**config.mk**
```make
export PLATFORM = asap7
export DESIGN_NAME = sprite_blitter
export DESIGN_NICKNAME = d
export VERILOG_FILES = /design/src/rtl/sprite_blitter.sv
export SDC_FILE = /design/constraint.sdc
export NUM_CORES = 1
export LEC_CHECK = 0
export BUFFER_PORTS_ARGS = -buffer_cell BUFx2_ASAP7_75t_R
export CORE_MARGIN = 1
export CORE_UTILIZATION = 60
export CORNER = TC
export DETAILED_ROUTE_END_ITERATION = 8
export HOLD_SLACK_MARGIN = 6.0
export PLACE_DENSITY_LB_ADDON = 0.2
export SETUP_SLACK_MARGIN = 15.0
export SYNTH_ARGS = -nofsm -noshare
export SYNTH_HDL_FRONTEND = slang
export SYNTH_SLANG_ARGS = --single-unit
```
**constraint.sdc**
```tcl
# times in ps, capacitances in fF
create_clock -name clk_33m -period 480 [get_ports clk_33m]
set_input_delay 48 -clock clk_33m [delete_from_list [all_inputs] [get_ports clk_33m]]
set_output_delay 48 -clock clk_33m [all_outputs]
set_load 3 [all_outputs]
```
**src/rtl/sprite_blitter.sv**
```systemverilog
// sprite_blitter
// Writer side of the VGA framebuffer port. Queues sprite draw commands in a
// small FIFO, scans each sprite row-major out of an external 2-bit sprite ROM
// and emits at most one framebuffer write per cycle. Everything except the
// FIFO input side freezes while the framebuffer swap window is open.
//
// Ports
//   clk_33m        system clock
//   rst            asynchronous reset, active-high
//   cmd_valid/cmd_ready, cmd_x, cmd_y, cmd_sprite, cmd_flip
//                  draw command handshake (transfer on valid && ready)
//   rst_screen_33m framebuffer swap window; the blitter stalls while high
//   rom_en, rom_addr  ROM read request {sprite, row, col}
//   rom_data       ROM pixel, valid one cycle after the request; 0 = transparent
//   write_x, write_y, write_palette  framebuffer write (palette 0 = no write)
//   busy           FIFO non-empty or a sprite still in flight
module sprite_blitter #(
    parameter int COOR_WIDTH      = 12,
    parameter int FRAME_W         = 1280,
    parameter int FRAME_H         = 300,
    parameter int SPRITE_W        = 32,
    parameter int SPRITE_H        = 32,
    parameter int SPRITE_ID_WIDTH = 4,
    parameter int ROM_ADDR_WIDTH  = 14,
    parameter int FIFO_DEPTH      = 8
) (
    input  logic                       clk_33m,
    input  logic                       rst,
    input  logic                       cmd_valid,
    output logic                       cmd_ready,
    input  logic [COOR_WIDTH-1:0]      cmd_x,
    input  logic [COOR_WIDTH-1:0]      cmd_y,
    input  logic [SPRITE_ID_WIDTH-1:0] cmd_sprite,
    input  logic                       cmd_flip,
    input  logic                       rst_screen_33m,
    output logic                       rom_en,
    output logic [ROM_ADDR_WIDTH-1:0]  rom_addr,
    input  logic [1:0]                 rom_data,
    output logic [COOR_WIDTH-1:0]      write_x,
    output logic [COOR_WIDTH-1:0]      write_y,
    output logic [1:0]                 write_palette,
    output logic                       busy
);

    localparam int COL_W = $clog2(SPRITE_W);
    localparam int ROW_W = $clog2(SPRITE_H);
    localparam int PTR_W = $clog2(FIFO_DEPTH);
    localparam int CMD_W = 2 * COOR_WIDTH + SPRITE_ID_WIDTH + 1;
    localparam int SUM_W = COOR_WIDTH + 1;

    localparam logic [PTR_W:0]   CNT_ONE  = (PTR_W + 1)'(1);
    localparam logic [PTR_W:0]   CNT_FULL = (PTR_W + 1)'(FIFO_DEPTH);
    localparam logic [PTR_W-1:0] PTR_ONE  = PTR_W'(1);
    localparam logic [COL_W-1:0] COL_ONE  = COL_W'(1);
    localparam logic [ROW_W-1:0] ROW_ONE  = ROW_W'(1);
    localparam logic [COL_W-1:0] COL_MAX  = '1;
    localparam logic [ROW_W-1:0] ROW_MAX  = '1;
    localparam logic [SUM_W-1:0] X_LIMIT  = SUM_W'(FRAME_W);
    localparam logic [SUM_W-1:0] Y_LIMIT  = SUM_W'(FRAME_H);

    typedef enum logic [1:0] {IDLE, LOAD, DRAW, DRAIN} state_t;

    logic stall;
    assign stall = rst_screen_33m;

    // ---------------- command FIFO ----------------
    logic [CMD_W-1:0] fifo_mem [FIFO_DEPTH];
    logic [PTR_W-1:0] wr_ptr_reg, rd_ptr_reg;
    logic [PTR_W:0]   count_reg, count_next;
    logic             empty_reg, ready_reg;
    logic             push, pop;

    state_t state_reg, state_next;

    assign pop       = (state_reg == IDLE) && !empty_reg && !stall;
    // A pop frees a slot this cycle, so a full FIFO can still take a command.
    assign cmd_ready = ready_reg || pop;
    assign push      = cmd_valid && cmd_ready;

    always_comb begin
        count_next = count_reg;
        if (push && !pop)
            count_next = count_reg + CNT_ONE;
        else if (pop && !push)
            count_next = count_reg - CNT_ONE;
    end

    always_ff @(posedge clk_33m) begin
        if (push)
            fifo_mem[wr_ptr_reg] <= {cmd_x, cmd_y, cmd_sprite, cmd_flip};
    end

    always_ff @(posedge clk_33m or posedge rst) begin
        if (rst) begin
            wr_ptr_reg <= '0;
            rd_ptr_reg <= '0;
            count_reg  <= '0;
            empty_reg  <= 1'b1;
            ready_reg  <= 1'b0;
        end else begin
            if (push)
                wr_ptr_reg <= wr_ptr_reg + PTR_ONE;
            if (pop)
                rd_ptr_reg <= rd_ptr_reg + PTR_ONE;
            count_reg <= count_next;
            empty_reg <= (count_next == '0);
            ready_reg <= (count_next != CNT_FULL);
        end
    end

    // ---------------- scan FSM ----------------
    logic [COOR_WIDTH-1:0]      x_reg, y_reg;
    logic [SPRITE_ID_WIDTH-1:0] sprite_reg;
    logic                       flip_reg;
    logic [ROW_W-1:0]           row_reg;
    logic [COL_W-1:0]           col_reg;
    logic                       drain_reg;
    logic                       last_px, issue;

    assign last_px = (row_reg == ROW_MAX) && (col_reg == COL_MAX);
    assign issue   = (state_reg == DRAW) && !stall;

    always_comb begin
        state_next = state_reg;
        case (state_reg)
            IDLE:    if (pop) state_next = LOAD;
            LOAD:    if (!stall) state_next = DRAW;
            DRAW:    if (!stall && last_px) state_next = DRAIN;
            DRAIN:   if (!stall && drain_reg) state_next = IDLE;
            default: state_next = IDLE;
        endcase
    end

    always_ff @(posedge clk_33m or posedge rst) begin
        if (rst) begin
            state_reg  <= IDLE;
            x_reg      <= '0;
            y_reg      <= '0;
            sprite_reg <= '0;
            flip_reg   <= 1'b0;
            row_reg    <= '0;
            col_reg    <= '0;
            drain_reg  <= 1'b0;
        end else begin
            state_reg <= state_next;
            if (pop)
                {x_reg, y_reg, sprite_reg, flip_reg} <= fifo_mem[rd_ptr_reg];
            if (!stall) begin
                case (state_reg)
                    LOAD: begin
                        row_reg   <= '0;
                        col_reg   <= '0;
                        drain_reg <= 1'b0;
                    end
                    DRAW: begin
                        col_reg <= col_reg + COL_ONE;
                        if (col_reg == COL_MAX)
                            row_reg <= row_reg + ROW_ONE;
                    end
                    DRAIN:   drain_reg <= 1'b1;
                    default: ;
                endcase
            end
        end
    end

    // Sprite width is a power of two, so SPRITE_W-1-col is just ~col.
    logic [COL_W-1:0] rom_col;
    assign rom_col  = flip_reg ? ~col_reg : col_reg;
    assign rom_en   = issue;
    assign rom_addr = {sprite_reg, row_reg, rom_col};

    // One extra bit catches carry-out so a wrapped coordinate is clipped.
    logic [SUM_W-1:0] x_sum, y_sum;
    assign x_sum = {1'b0, x_reg} + {{(SUM_W - COL_W){1'b0}}, col_reg};
    assign y_sum = {1'b0, y_reg} + {{(SUM_W - ROW_W){1'b0}}, row_reg};

    // ---------------- pixel pipeline ----------------
    // Stage 1 lines up with the ROM access; the output stage with rom_data.
    logic                  s1_valid_reg, s1_clip_reg;
    logic [COOR_WIDTH-1:0] s1_x_reg, s1_y_reg;

    always_ff @(posedge clk_33m or posedge rst) begin
        if (rst) begin
            s1_valid_reg  <= 1'b0;
            s1_clip_reg   <= 1'b0;
            s1_x_reg      <= '0;
            s1_y_reg      <= '0;
            write_x       <= '0;
            write_y       <= '0;
            write_palette <= '0;
        end else if (!stall) begin
            s1_valid_reg <= issue;
            s1_clip_reg  <= (x_sum >= X_LIMIT) || (y_sum >= Y_LIMIT);
            s1_x_reg     <= x_sum[COOR_WIDTH-1:0];
            s1_y_reg     <= y_sum[COOR_WIDTH-1:0];
            if (s1_valid_reg) begin
                write_x       <= s1_x_reg;
                write_y       <= s1_y_reg;
                write_palette <= s1_clip_reg ? 2'd0 : rom_data;
            end else begin
                write_palette <= 2'd0;
            end
        end
    end

    assign busy = !empty_reg || (state_reg != IDLE) || s1_valid_reg;

endmodule

```
== Word level (Yosys, flattened, before mapping) ==
Memories as Yosys holds them, arrays and structs flattened. A register that Yosys moved wholly into a read port is not among the register bits.
Cells that the tools add are included.

* Flip-flop bits (word level): 77
* Memory bits (writable): 232
* Bits of input ports: 35
* Output and inout port bits: 43
* Logic and storage cells: 83
* Memories: 1

{| class="wikitable"
|+ Memory list
! memory !! depth !! bits a word !! read ports !! clocked after Yosys merged registers in !! write ports !! RTL line !! RTL
|-
| fifo_mem || 8 || 29 || 1 || 1 || 1 || 67 || <nowiki>logic [CMD_W-1:0] fifo_mem [FIFO_DEPTH];</nowiki>
|}

* Add/sub/neg operators: 8
* $lt $le $gt $ge: 2
* Eq/ne operators: 11
* Mux-type cells: 16
* Bitwise operators: 2
* Reduce and logical (&&, ||, !) cells: 27

{| class="wikitable"
|+ Operator list
! kind !! count
|-
| $add A12 B5 Y13 || 2
|-
| $pmux W5 S2 || 2
|-
| $ge A13 B11 Y1 const B || 1
|-
| $ge A13 B9 Y1 const B || 1
|-
| $mux W2 || 6
|-
| $add A5 B1 Y5 const B || 2
|-
| $eq A5 B5 Y1 const B || 2
|-
| $mux W5 || 2
|-
| $logic_and A1 B1 Y1 || 9
|-
| $mux W4 || 2
|-
| $ne A2 B2 Y1 const B || 4
|-
| $pmux W2 S4 || 1
|-
| $add A3 B1 Y3 const B || 2
|-
| $reduce_and A2 Y1 || 3
|-
| $reduce_bool A2 Y1 || 3
|-
| $not A5 Y5 || 1
|-
| $add A4 B1 Y4 const B || 1
|-
| $eq A2 B2 Y1 const B || 2
|-
| $logic_not A1 Y1 || 4
|-
| $logic_not A4 Y1 || 1
|-
| $logic_or A1 B1 Y1 || 4
|-
| $ne A4 B4 Y1 const B || 1
|-
| $reduce_and A4 Y1 || 1
|-
| $sub A4 B1 Y4 const B || 1
|-
| other kinds (7) || 8
|}

== Logic depth before layout (Yosys ltp) ==
Gate-level depths: netlist of the first run.

* Depth in word-level cells: 10
* Gate-level depth with buffers: 9
* Mapped depth without buffers: 8

== Least setup slack after synthesis of the first run ==
No wires, ideal clock.

* Path type: register -> register
* Start: register row_reg[1]
* End: register s1_y_reg[11]
* Library setup time: 18.8 ps
* Arrival time: 346.5 ps
* Data required time: 461.2 ps
* Setup slack: 114.7 ps
* Cell stages (with the launch flop): 9
* Buffers on the path: 0
* Period minus slack after synthesis: 365.3 ps
* Path through: DFFASRHQNx1 -> INVx1 -> FAx1 -> MAJx2 -> MAJx2 -> MAJx2 -> OR3x1 -> XOR2x2 -> OA21x2

* Word-level cells in the longest chain between the ends: 1

{| class="wikitable"
|+ Ends and longest elaborated chain
! element !! RTL line !! RTL
|-
| start, declared || 115 || <nowiki>logic [ROW_W-1:0] row_reg;</nowiki>
|-
| start signal, assigned || 158 || <nowiki>row_reg <= row_reg + ROW_ONE;</nowiki>
|-
| $add A12 B5 Y13 || 176 || <nowiki>assign y_sum = {1'b0, y_reg} + {{(SUM_W - ROW_W){1'b0}}, row_reg};</nowiki>
|-
| end signal, assigned || 196 || <nowiki>s1_y_reg <= y_sum[COOR_WIDTH-1:0];</nowiki>
|-
| end, declared || 181 || <nowiki>logic [COOR_WIDTH-1:0] s1_x_reg, s1_y_reg;</nowiki>
|}

No other way between the ends.
A chain may end at the register's enable or synchronous reset.

== Worst setup path after layout of the first run ==
* Start: register state_reg[1]
* End: memory fifo_mem[7][3] (netlist name)

* Word-level cells in the longest chain between the ends: 7

{| class="wikitable"
|+ Ends and longest elaborated chain
! element !! RTL line !! RTL
|-
| start, declared || 73 || <nowiki>state_t state_reg, state_next;</nowiki>
|-
| start signal, assigned || 145 || <nowiki>state_reg <= state_next;</nowiki>
|-
| $logic_not A2 Y1 || 75 || <nowiki>assign pop = (state_reg == IDLE) && !empty_reg && !stall;</nowiki>
|-
| $logic_and A1 B1 Y1 (2 in a row) || 75 ||
|-
| $logic_or A1 B1 Y1 || 77 || <nowiki>assign cmd_ready = ready_reg || pop;</nowiki>
|-
| $logic_and A1 B1 Y1 || 78 || <nowiki>assign push = cmd_valid && cmd_ready;</nowiki>
|-
| $mux W1 || 89 || <nowiki>if (push)</nowiki>
|-
| $mux W1 (not written as such) || 90 || <nowiki>fifo_mem[wr_ptr_reg] <= {cmd_x, cmd_y, cmd_sprite, cmd_flip};</nowiki>
|-
| end, declared || 67 ||
|}

No other way between the ends.

==> summary.txt, run 1 <==
Synth top area share -> 0.287
Post-cts gate resize count -> 0
Post-synthesis sequential area ratio -> 0.458
Cell row count -> 73
Vias in the first global route -> 13.6k
FMAX -> 2620 MHz
Status -> complete, no violations
Power Density -> 17700 nW/µm²
Cell with the most instances after synthesis -> DFFHQNx1
Initial DRC Count -> 270
CP Capture Type -> register
Most frequent CP cell -> OR3x1
Initial core utilization -> 0.604
Clock tree from TritonCTS -> built
Diode count -> 0
Data required, critical path -> 563 ps
Area leader, netlist -> DFFHQNx1
Synth top cells by count -> DFFHQNx1, NAND2x1, AO21x1, INVx1, OA21x2
Setup Crit Path Kind -> reg2reg
Worst VDD drop -> 6.47 mV
Final GP Congestion -> 0.559
Crit Path Max Fanout -> 59
Crit-path cells -> NAND2x2 > OA31x2 > OR3x1 > OR3x1 > BUFx6f > NAND2x1 > OA21x2
Clock buffer count from CTS -> 41
Total Power -> 0.00452 W
Post-DP HPWL -> 2.50 mm
Crit path DAT -> 464 ps
I/O pin total -> 78
Syn-to-layout area delta -> 8.66%
Drt drc -> 0
Synth Instances -> 1747
Post-Route WL -> 4.10 mm
Vias -> 15.0k
Worst slew pin tran -> 239 ps
Fin crit share -> 0.794
Total negative slack -> 0 ps
Share of cells above drive strength 1 -> 0.332
Width of the chip -> 21.8 µm
Die Span Y -> 21.8 µm
Grt total ovfl -> 0
# Max-Cap Violations -> 0
RSZ-0062 raised after global routing -> false
Skew-Pair Late Insertion Delay -> 101 ps
Clock sink count -> 338
Cell variety after synth -> 40
Vias per cell -> 7.15
# H-tree levels -> 2
Mapped Area -> 235 µm²
Reg with most FFs -> fifo_mem
Crit start category -> register
Post-DRT Antenna Nets -> 0
CTS Buffer Depth -> 3
Pin count of the biggest net entering global routing -> 103
Leak -> 195 nW
Synth Flop Type -> DFFHQNx1
Layout Nets -> 1969
Hold Crit Class -> in2async
Core box area -> 390 µm²
DRT Pass-1 Iters -> 4
Syn avg cell area -> 0.135 µm²
Fin. Hold Viols -> 0
Slew margin rel. -> 0.252
FFs w/ async S/R, synth -> 0.314
First-pass GRT wire length -> 6.63 mm
IO buf count -> 77
Final setup viols -> 0
Final min period -> 381 ps
Max reg flops -> 232
CP top delay family -> simple AND/OR/NAND/NOR gates
Max-slew violations -> 0
Yosys warns -> 1
Setup Skew -> 7.79 ps
CTS root buffer -> BUFx4
Avg WL per Cell -> 1.95 µm
DIE AREA -> 475 µm²
Reg clk slew, reported paths -> 16 ps
Number of synthesized register bits -> 338
Buffers plus inverters on the worst setup path -> 1
Slowest-stage cell, CP -> DFFASRHQNx1
Crit-path max cell delay -> 100 ps
Synth area leaders -> DFFHQNx1, DFFASRHQNx1, NAND2x1
Gr usage total -> 0.104
==> through the flow <==
stage | cells | hold WS [ps] | worst slack (ps) | util | instance area [µm²]
after detailed placement | 1970 | 58.3 | 108 | 0.618 | 241
after floorplan | 1852 | 54.8 | 28.0 | - | 240
after CTS | 2105 | 8.11 | 107 | 0.656 | 256
final | 2105 | 11.4 | 98.9 | 0.656 | 256
after global routing | 2105 | 6.68 | 95.1 | 0.656 | 256
after global placement | 1970 | 56.8 | 115 | 0.618 | 241
==> where the power goes <==
part / switching [W] / internal [W]
Combinational: 0.000875 / 0.00108
Sequential: 0.000340 / 0.00154
Clock: 0.000290 / 0.000393
Total: 0.00151 / 0.00302
==> worst paths after layout <==
path	from	end	slack [ps]	cells past startpoint
worst min-delay path	rst	write_x[5]	11	4
min in group clk_33m	rst_screen_33m	s1_y_reg[3]	12	4
worst min register to register	sprite_reg[0]	sprite_reg[0]	59	1
max in group asynchronous	rst	write_y[4]	350	5
worst max register to register	state_reg[1]	fifo_mem[7][3]	99	7
worst max-delay path	state_reg[1]	fifo_mem[7][3]	99	7
==> cell type report <==
cell class | instances | area (µm²)
clock buffer | 70 | 10.3
clock inverter | 1 | 0.0729
fill | 2029 | 134
inverter | 184 | 8.11
multi-input combinational | 1093 | 108
sequential | 338 | 108
tap | 146 | 4.26
tie | 106 | 4.64
timing repair buffer | 167 | 12.9
==> cell usage in the layout (no fill, tap or decap), types with 72 or more instances in the layout <==
| cell type | n |
|---|---|
| DFFHQNx1 | 232 |
| OA21x2 | 161 |
| AO21x1 | 196 |
| NAND2x1 | 223 |
| BUFx2 | 153 |
| OA211x2 | 119 |
| DFFASRHQNx1 | 106 |
| INVx1 | 181 |
| NOR2x1 | 128 |
| TIEHIx1 | 106 |
| AND2x2 | 72 |
==> kinds of logic (layout without fill, tap and decap cells) <==
group / count (synthesis) / after routing / share of synthesized area
AO/OA/AOI/OAI: 541 / 541 / 0.236
AND/OR/NAND/NOR: 505 / 505 / 0.189
flip-flops: 338 / 338 / 0.458
buffers and inverters: 315 / 422 / 0.0843
XOR/XNOR: 36 / 36 / 0.0246
adder cells (fa/ha/maj): 11 / 11 / 0.00706
other: 1 / 106 / 0.000186
==> routing by layer <==
layer,track usage,routed length (µm)
M7,0,0
M6,0,0
M5,0.0256,105
M4,0.0207,345
M3,0.209,2000
M2,0.255,1660
==> what timing repair did <==
item	4_1_cts	5_1_grt
hold endpoints to repair	285	0
hold buffers	64	0
setup buffers	0	0
==> tightest hold or removal path, cell delays in order <==
cell   delay (ps)
BUFx2          15
BUFx2          17
BUFx2          19
INVx3          52
(Power assumes the default switching activity.)
==> run 2: changes to the inputs <==
clock period = 380 ps   (was 480 ps; I/O delays follow)
==> summary.txt, run 2 (synthesized netlist as in run 1, its figures left out) <==
Status -> complete, no violations
Worst slew pin tran -> 181 ps (-58.8 ps)
Post-Route WL -> 4.27 mm (+3.9%)
Final GP Congestion -> 0.590 (+5.6%)
Fin. Hold Viols -> 0 (unchanged)
Setup Skew -> 8.21 ps (+0.416 ps)
Avg WL per Cell -> 1.95 µm (-0.13%)
Power Density -> 21900 nW/µm² (+24%)
Share of cells above drive strength 1 -> 0.358 (+0.0266)
Fillers -> 2018 (-0.54%)
Post-DRT Antenna Nets -> 0 (unchanged)
Initial core utilization -> 0.604 (unchanged)
Worst VDD drop -> 7.96 mV (+23%)
Worst flop-to-flop path startpoint -> empty_reg
Leak -> 202 nW (+3.4%)
CTS root buffer -> BUFx4
Width of the chip -> 21.8 µm (unchanged)
I/O pin total -> 78 (unchanged)
Vias in the first global route -> 14.2k (+4.7%)
Max-slew violations -> 0 (unchanged)
Sw frac -> 0.337 (+0.00376)
Cell row count -> 73 (unchanged)
RSZ-0062 raised after global routing -> false
Fin crit share -> 0.928 (+0.135)
Worst-case reg-to-reg path depth -> 8 (+1)
IO buf count -> 77 (unchanged)
Worst R2R Setup Slack -> 27 ps (-72 ps)
Worst R2R End -> fifo_mem[0][28]
Commonest cells after routing, fill and taps aside -> DFFHQNx1, BUFx2, NAND2x1, AO21x1, INVx1
Pin count of the biggest net entering global routing -> 91 (-12%)
Diode count -> 0 (unchanged)
Area taken by multi-input logic gates -> 108 µm² (unchanged)
Most common cell after layout, fill and taps aside -> DFFHQNx1
Reg area -> 108 µm² (unchanged)
Setup Crit Path Kind -> reg2reg
Post-DP HPWL -> 2.68 mm (+7.1%)
Crit Path Max Fanout -> 32 (-46%)
Die Span Y -> 21.8 µm (unchanged)
Vias -> 15.5k (+2.8%)
Clock sink count -> 338 (unchanged)
Max reg flops -> 232 (unchanged)
Placement Setup Slack -> 46.0 ps (-61.7 ps)
Crit path DAT -> 445 ps (-19 ps)
Syn-to-layout area delta -> 11.1%
DRT Pass-1 Iters -> 4 (unchanged)
Hold Crit Class -> in2async
Core box area -> 390 µm² (unchanged)
Switching pwr -> 0.00193 W (+28%)
First-pass GRT wire length -> 6.96 mm (+5.0%)
Final min period -> 353 ps (-28.3 ps)
Sequential share of power -> 0.413 (-0.003)
Skew-Pair Late Insertion Delay -> 100 ps (about the same)
Reg clk slew, reported paths -> 15 ps (about the same)
Grt total ovfl -> 0 (unchanged)
Total negative slack -> 0 ps (unchanged)
DIE AREA -> 475 µm² (unchanged)
Clock tree from TritonCTS -> built
Clk network pwr share -> 0.134 (-0.017)
Drt drc -> 0 (unchanged)
Internal -> 0.00380 W (+26%)
Logic pwr share -> 0.453 (+0.020)
Vias per cell -> 7.05 (-1.3%)
CTS Buffer Depth -> 3 (unchanged)
Clock buffer count from CTS -> 40 (-2.4%)
FMAX -> 2830 MHz (+8.0%)
Data required, critical path -> 473 ps (-91 ps)
Crit start category -> register
Gr usage total -> 0.109 (+0.00494)
Reg with most FFs -> fifo_mem
# Max-Cap Violations -> 0 (unchanged)
CP Capture Type -> register
Final setup viols -> 0 (unchanged)
Layout Nets -> 2055 (+4.4%)
# H-tree levels -> 2 (unchanged)
Slew margin rel. -> 0.435 (+0.184)
Worst Slack Setup Final -> 27.2 ps (-71.7 ps)
Initial DRC Count -> 277 (+2.6%)
-- run 2: timing repair --
action / 4_1_cts / 5_1_grt
hold endpoints to repair: 282 / 0
resized for setup: 0 / 0
setup buffers: 0 / 0
hold buffers: 132 / 0
setup endpoints to repair: 0 / 0
-- run 2: per-layer routing --
layer,routed length (µm),vias up,track usage
M1,-,6166,-
M6,0,0,0
M5,120,0,0.0264
M7,0,-,0
M3,2100,712,0.225
M2,1700,8472,0.262
M4,343,107,0.0194
-- run 2: final cells by class --
class,count,share of cell area
tie cells,106,0.0177
multi-input cells,1093,0.412
repair buffers,254,0.0767
clock buffers,64,0.0328
well taps,146,0.0163
clock inverters,6,0.00123
flip-flops and latches,338,0.412
inverters,184,0.0311
-- run 2: worst max-delay path: stages, from the launching register on --
cell,delay [ps]
DFFASRHQNx1,69
INVx1,19
OA31x2,34
NOR2x1,35
AND4x1,48
BUFx3,60
NOR2x1,23
AO21x1,25
BUFx2,19
-- run 2: power by group through the flow --
stage	clock, W	combinational, W	sequential, W
3_3_place_gp	0	0.00248	0.00239
5_1_grt	0.000809	0.00272	0.00240
3_5_place_dp	0	0.00251	0.00240
2_1_floorplan	0	0.00234	0.00232
6_report	0.000765	0.00259	0.00237
4_1_cts	0.000774	0.00259	0.00237
-- run 2: worst max-delay path by stage --
stage	start	end	slack [ps]
CTS	empty_reg	fifo_mem[0][4]	34
detailed placement	row_reg[1]	s1_y_reg[7]	46
global route	empty_reg	fifo_mem[0][4]	18
finish	empty_reg	fifo_mem[0][28]	27
floorplan	row_reg[1]	s1_y_reg[11]	30
global placement	row_reg[1]	s1_y_reg[11]	49
-- run 2: stage by stage --
step                      cells  power (W)  instance area (µm²)   util  hold WS [ps]
after floorplan            1852    0.00466                  240      -          46.2
after global routing       2191    0.00593                  261  0.671          8.96
after detailed placement   1989    0.00490                  243  0.624          58.1
final                      2191    0.00572                  261  0.671          16.2
after global placement     1989    0.00487                  243  0.624          57.1
after CTS                  2191    0.00573                  261  0.671          7.17
==> run 3: changes to the inputs <==
CORE_UTILIZATION = 56   (was 60)
clock period = 310 ps   (was 380 ps; I/O delays follow)
==> summary.txt, run 3 (synthesized netlist as in run 1, its figures left out) <==
Max-slew violations -> 0 (unchanged)
Die Span Y -> 22.5 µm (+3.2%)
Failing checks -> negative setup slack
Gr usage total -> 0.114 (+0.00454)
Drt drc -> 0 (unchanged)
Vias per cell -> 7.25 (+2.8%)
Post-DRT Antenna Nets -> 0 (unchanged)
Crit Path Max Fanout -> 8 (-75%)
Setup Crit Path Kind -> reg2reg
Pin count of the biggest net entering global routing -> 80 (-12%)
CTS Buffer Depth -> 3 (unchanged)
Final setup viols -> 142 (+142)
Hold Crit Class -> in2reg
Slew margin rel. -> 0.512 (+0.0767)
Worst slew pin tran -> 156 ps (-24.5 ps)
RSZ-0062 raised after global routing -> true
Data required, critical path -> 397 ps (-76 ps)
Crit path DAT -> 414 ps (-31 ps)
Setup Skew -> 7.92 ps (-0.293 ps)
DIE AREA -> 506 µm² (+6.5%)
Total negative slack -> -1055 ps (-1055 ps)
Core box area -> 414 µm² (+6.4%)
I/O pin total -> 78 (unchanged)
Worst VDD drop -> 9.09 mV (+14%)
Worst Slack Setup Final -> -17.2 ps (-44.4 ps)
Avg WL per Cell -> 2.30 µm (+18%)
DRT Pass-1 Iters -> 4 (unchanged)
Crit-path cells -> BUFx3 > NAND2x2 > OA31x2 > OR3x1 > OR3x2 > BUFx6f > BUFx12f > NAND2x2 > OA21x2
First-pass GRT wire length -> 7.49 mm (+7.6%)
Initial core utilization -> 0.568 (-0.0363)
Leak -> 268 nW (+33%)
M2 Routed Length -> 1.90 mm (+12%)
CTS root buffer -> BUFx4
# H-tree levels -> 2 (unchanged)
Diode count -> 0 (unchanged)
FMAX -> 3060 MHz (+7.8%)
Hold_ws -> 13.4 ps (-2.77 ps)
Fin crit share -> 1.06 (+0.127)
Clock buffer count from CTS -> 40 (unchanged)
Final GP Congestion -> 0.568 (-3.8%)
Most common cell after layout, fill and taps aside -> DFFHQNx1
Max reg flops -> 232 (unchanged)
Vias -> 16.9k (+9.2%)
Most frequent CP cell -> NAND2x2
Post-DP HPWL -> 2.75 mm (+2.7%)
Fin. Hold Viols -> 0 (unchanged)
Crit start category -> register
WL M4 -> 658 µm (+92%)
Cell row count -> 75 (+2.7%)
Reg with most FFs -> fifo_mem
Grt total ovfl -> 0 (unchanged)
Clock tree from TritonCTS -> built
Skew-Pair Late Insertion Delay -> 102 ps (about the same)
# Max-Cap Violations -> 0 (unchanged)
Status -> complete, but fails checks
Commonest cells after routing, fill and taps aside -> DFFHQNx1, AO21x1, BUFx2, INVx1, OA21x2
Fillers -> 2012 (-0.30%)
Post-Route WL -> 5.36 mm (+26%)
Initial DRC Count -> 377 (+36%)
Clock sink count -> 338 (unchanged)
Layout Nets -> 2184 (+6.3%)
Final min period -> 327 ps (-25.6 ps)
Share of cells above drive strength 1 -> 0.460 (+0.101)
Syn-to-layout area delta -> 25.3%
Slowest-stage cell, CP -> DFFASRHQNx1
Vias in the first global route -> 14.8k (+4.2%)
Reg clk slew, reported paths -> 17 ps (+2 ps)
IO buf count -> 77 (unchanged)
M3 routed WL -> 2.67 mm (+27%)
Power Density -> 27200 nW/µm² (+24%)
Width of the chip -> 22.5 µm (+3.2%)
CP Capture Type -> register
Crit-path max cell delay -> 61 ps (-8 ps)
[run 3: cell count changes in the layout (fill, tap and decap cells not counted), moves of 12 or more]
| cell | change |
|---|---|
| BUFx6f | +39 |
| NAND2x1 | -107 |
| INVx1 | -12 |
| BUFx3 | +53 |
| BUFx12f | +51 |
| BUFx2 | -45 |
| NAND2x2 | +107 |
[run 3: final cells by class]
| type | count | area, µm² | area share |
|---|---|---|---|
| timing repair buffer | 382 | 44.2 | 0.150 |
| tie | 106 | 4.64 | 0.0157 |
| clock buffer | 68 | 10.6 | 0.0358 |
| tap | 150 | 4.37 | 0.0148 |
| clock inverter | 4 | 0.292 | 0.000989 |
| inverter | 184 | 8.30 | 0.0281 |
| multi-input combinational | 1094 | 115 | 0.389 |
| sequential | 338 | 108 | 0.366 |
[run 3: metrics by stage]
stage / total power (W) / setup WS, ps / instances / area (µm²) / utilization
floorplan: 0.00571 / -36.0 / 1852 / 240 / -
global placement: 0.00609 / -11.9 / 2028 / 247 / 0.596
detailed placement: 0.00613 / -16.3 / 2028 / 247 / 0.596
CTS: 0.00751 / -11.2 / 2260 / 279 / 0.673
global route: 0.00827 / -22.3 / 2326 / 295 / 0.712
finish: 0.00804 / -17.2 / 2326 / 295 / 0.712
[run 3: worst paths after layout]
check | endpoint | cells after the start | slack (ps) | startpoint
min | fifo_mem[0][2] | 5 | 13 | cmd_sprite[1]
max | fifo_mem[5][7] | 9 | -17 | state_reg[1]
min in group asynchronous | empty_reg | 7 | 22 | rst
max reg2reg | fifo_mem[5][7] | 9 | -17 | state_reg[1]
max in group asynchronous | ready_reg | 8 | 187 | rst
min reg2reg | sprite_reg[0] | 1 | 58 | sprite_reg[0]
[run 3: power breakdown]
group | switching, W | internal, W | total (W)
Clock | 0.000463 | 0.000642 | 0.00111
Sequential | 0.000554 | 0.00238 | 0.00294
Combinational | 0.00170 | 0.00229 | 0.00399
[run 3: repair_timing]
action / 4_1_cts / 5_1_grt
endpoints found under the setup margin: 120 / 281
resized for setup: 166 / 191
setup buffers: 36 / 32
gates cloned: 22 / 38
pin swaps: 50 / 102
hold buffers: 102 / 0
endpoints found under the hold margin: 291 / 0
[run 3: layer usage]
layer	global-route usage	vias to the layer above	share of wire
M5	0.0209	0	0.023
M6	0	0	0
M2	0.271	9293	0.35
M7	0	-	0
M3	0.236	1043	0.50
M4	0.0268	109	0.12
M1	-	6428	-
[run 3: critical path: cells and delay by family, from the launching register on]
family                 cells  cell delay [ps]
flip-flops                 1               61
AO/OA/AOI/OAI              2               52
buffers and inverters      3               70
AND/OR/NAND/NOR            4              120
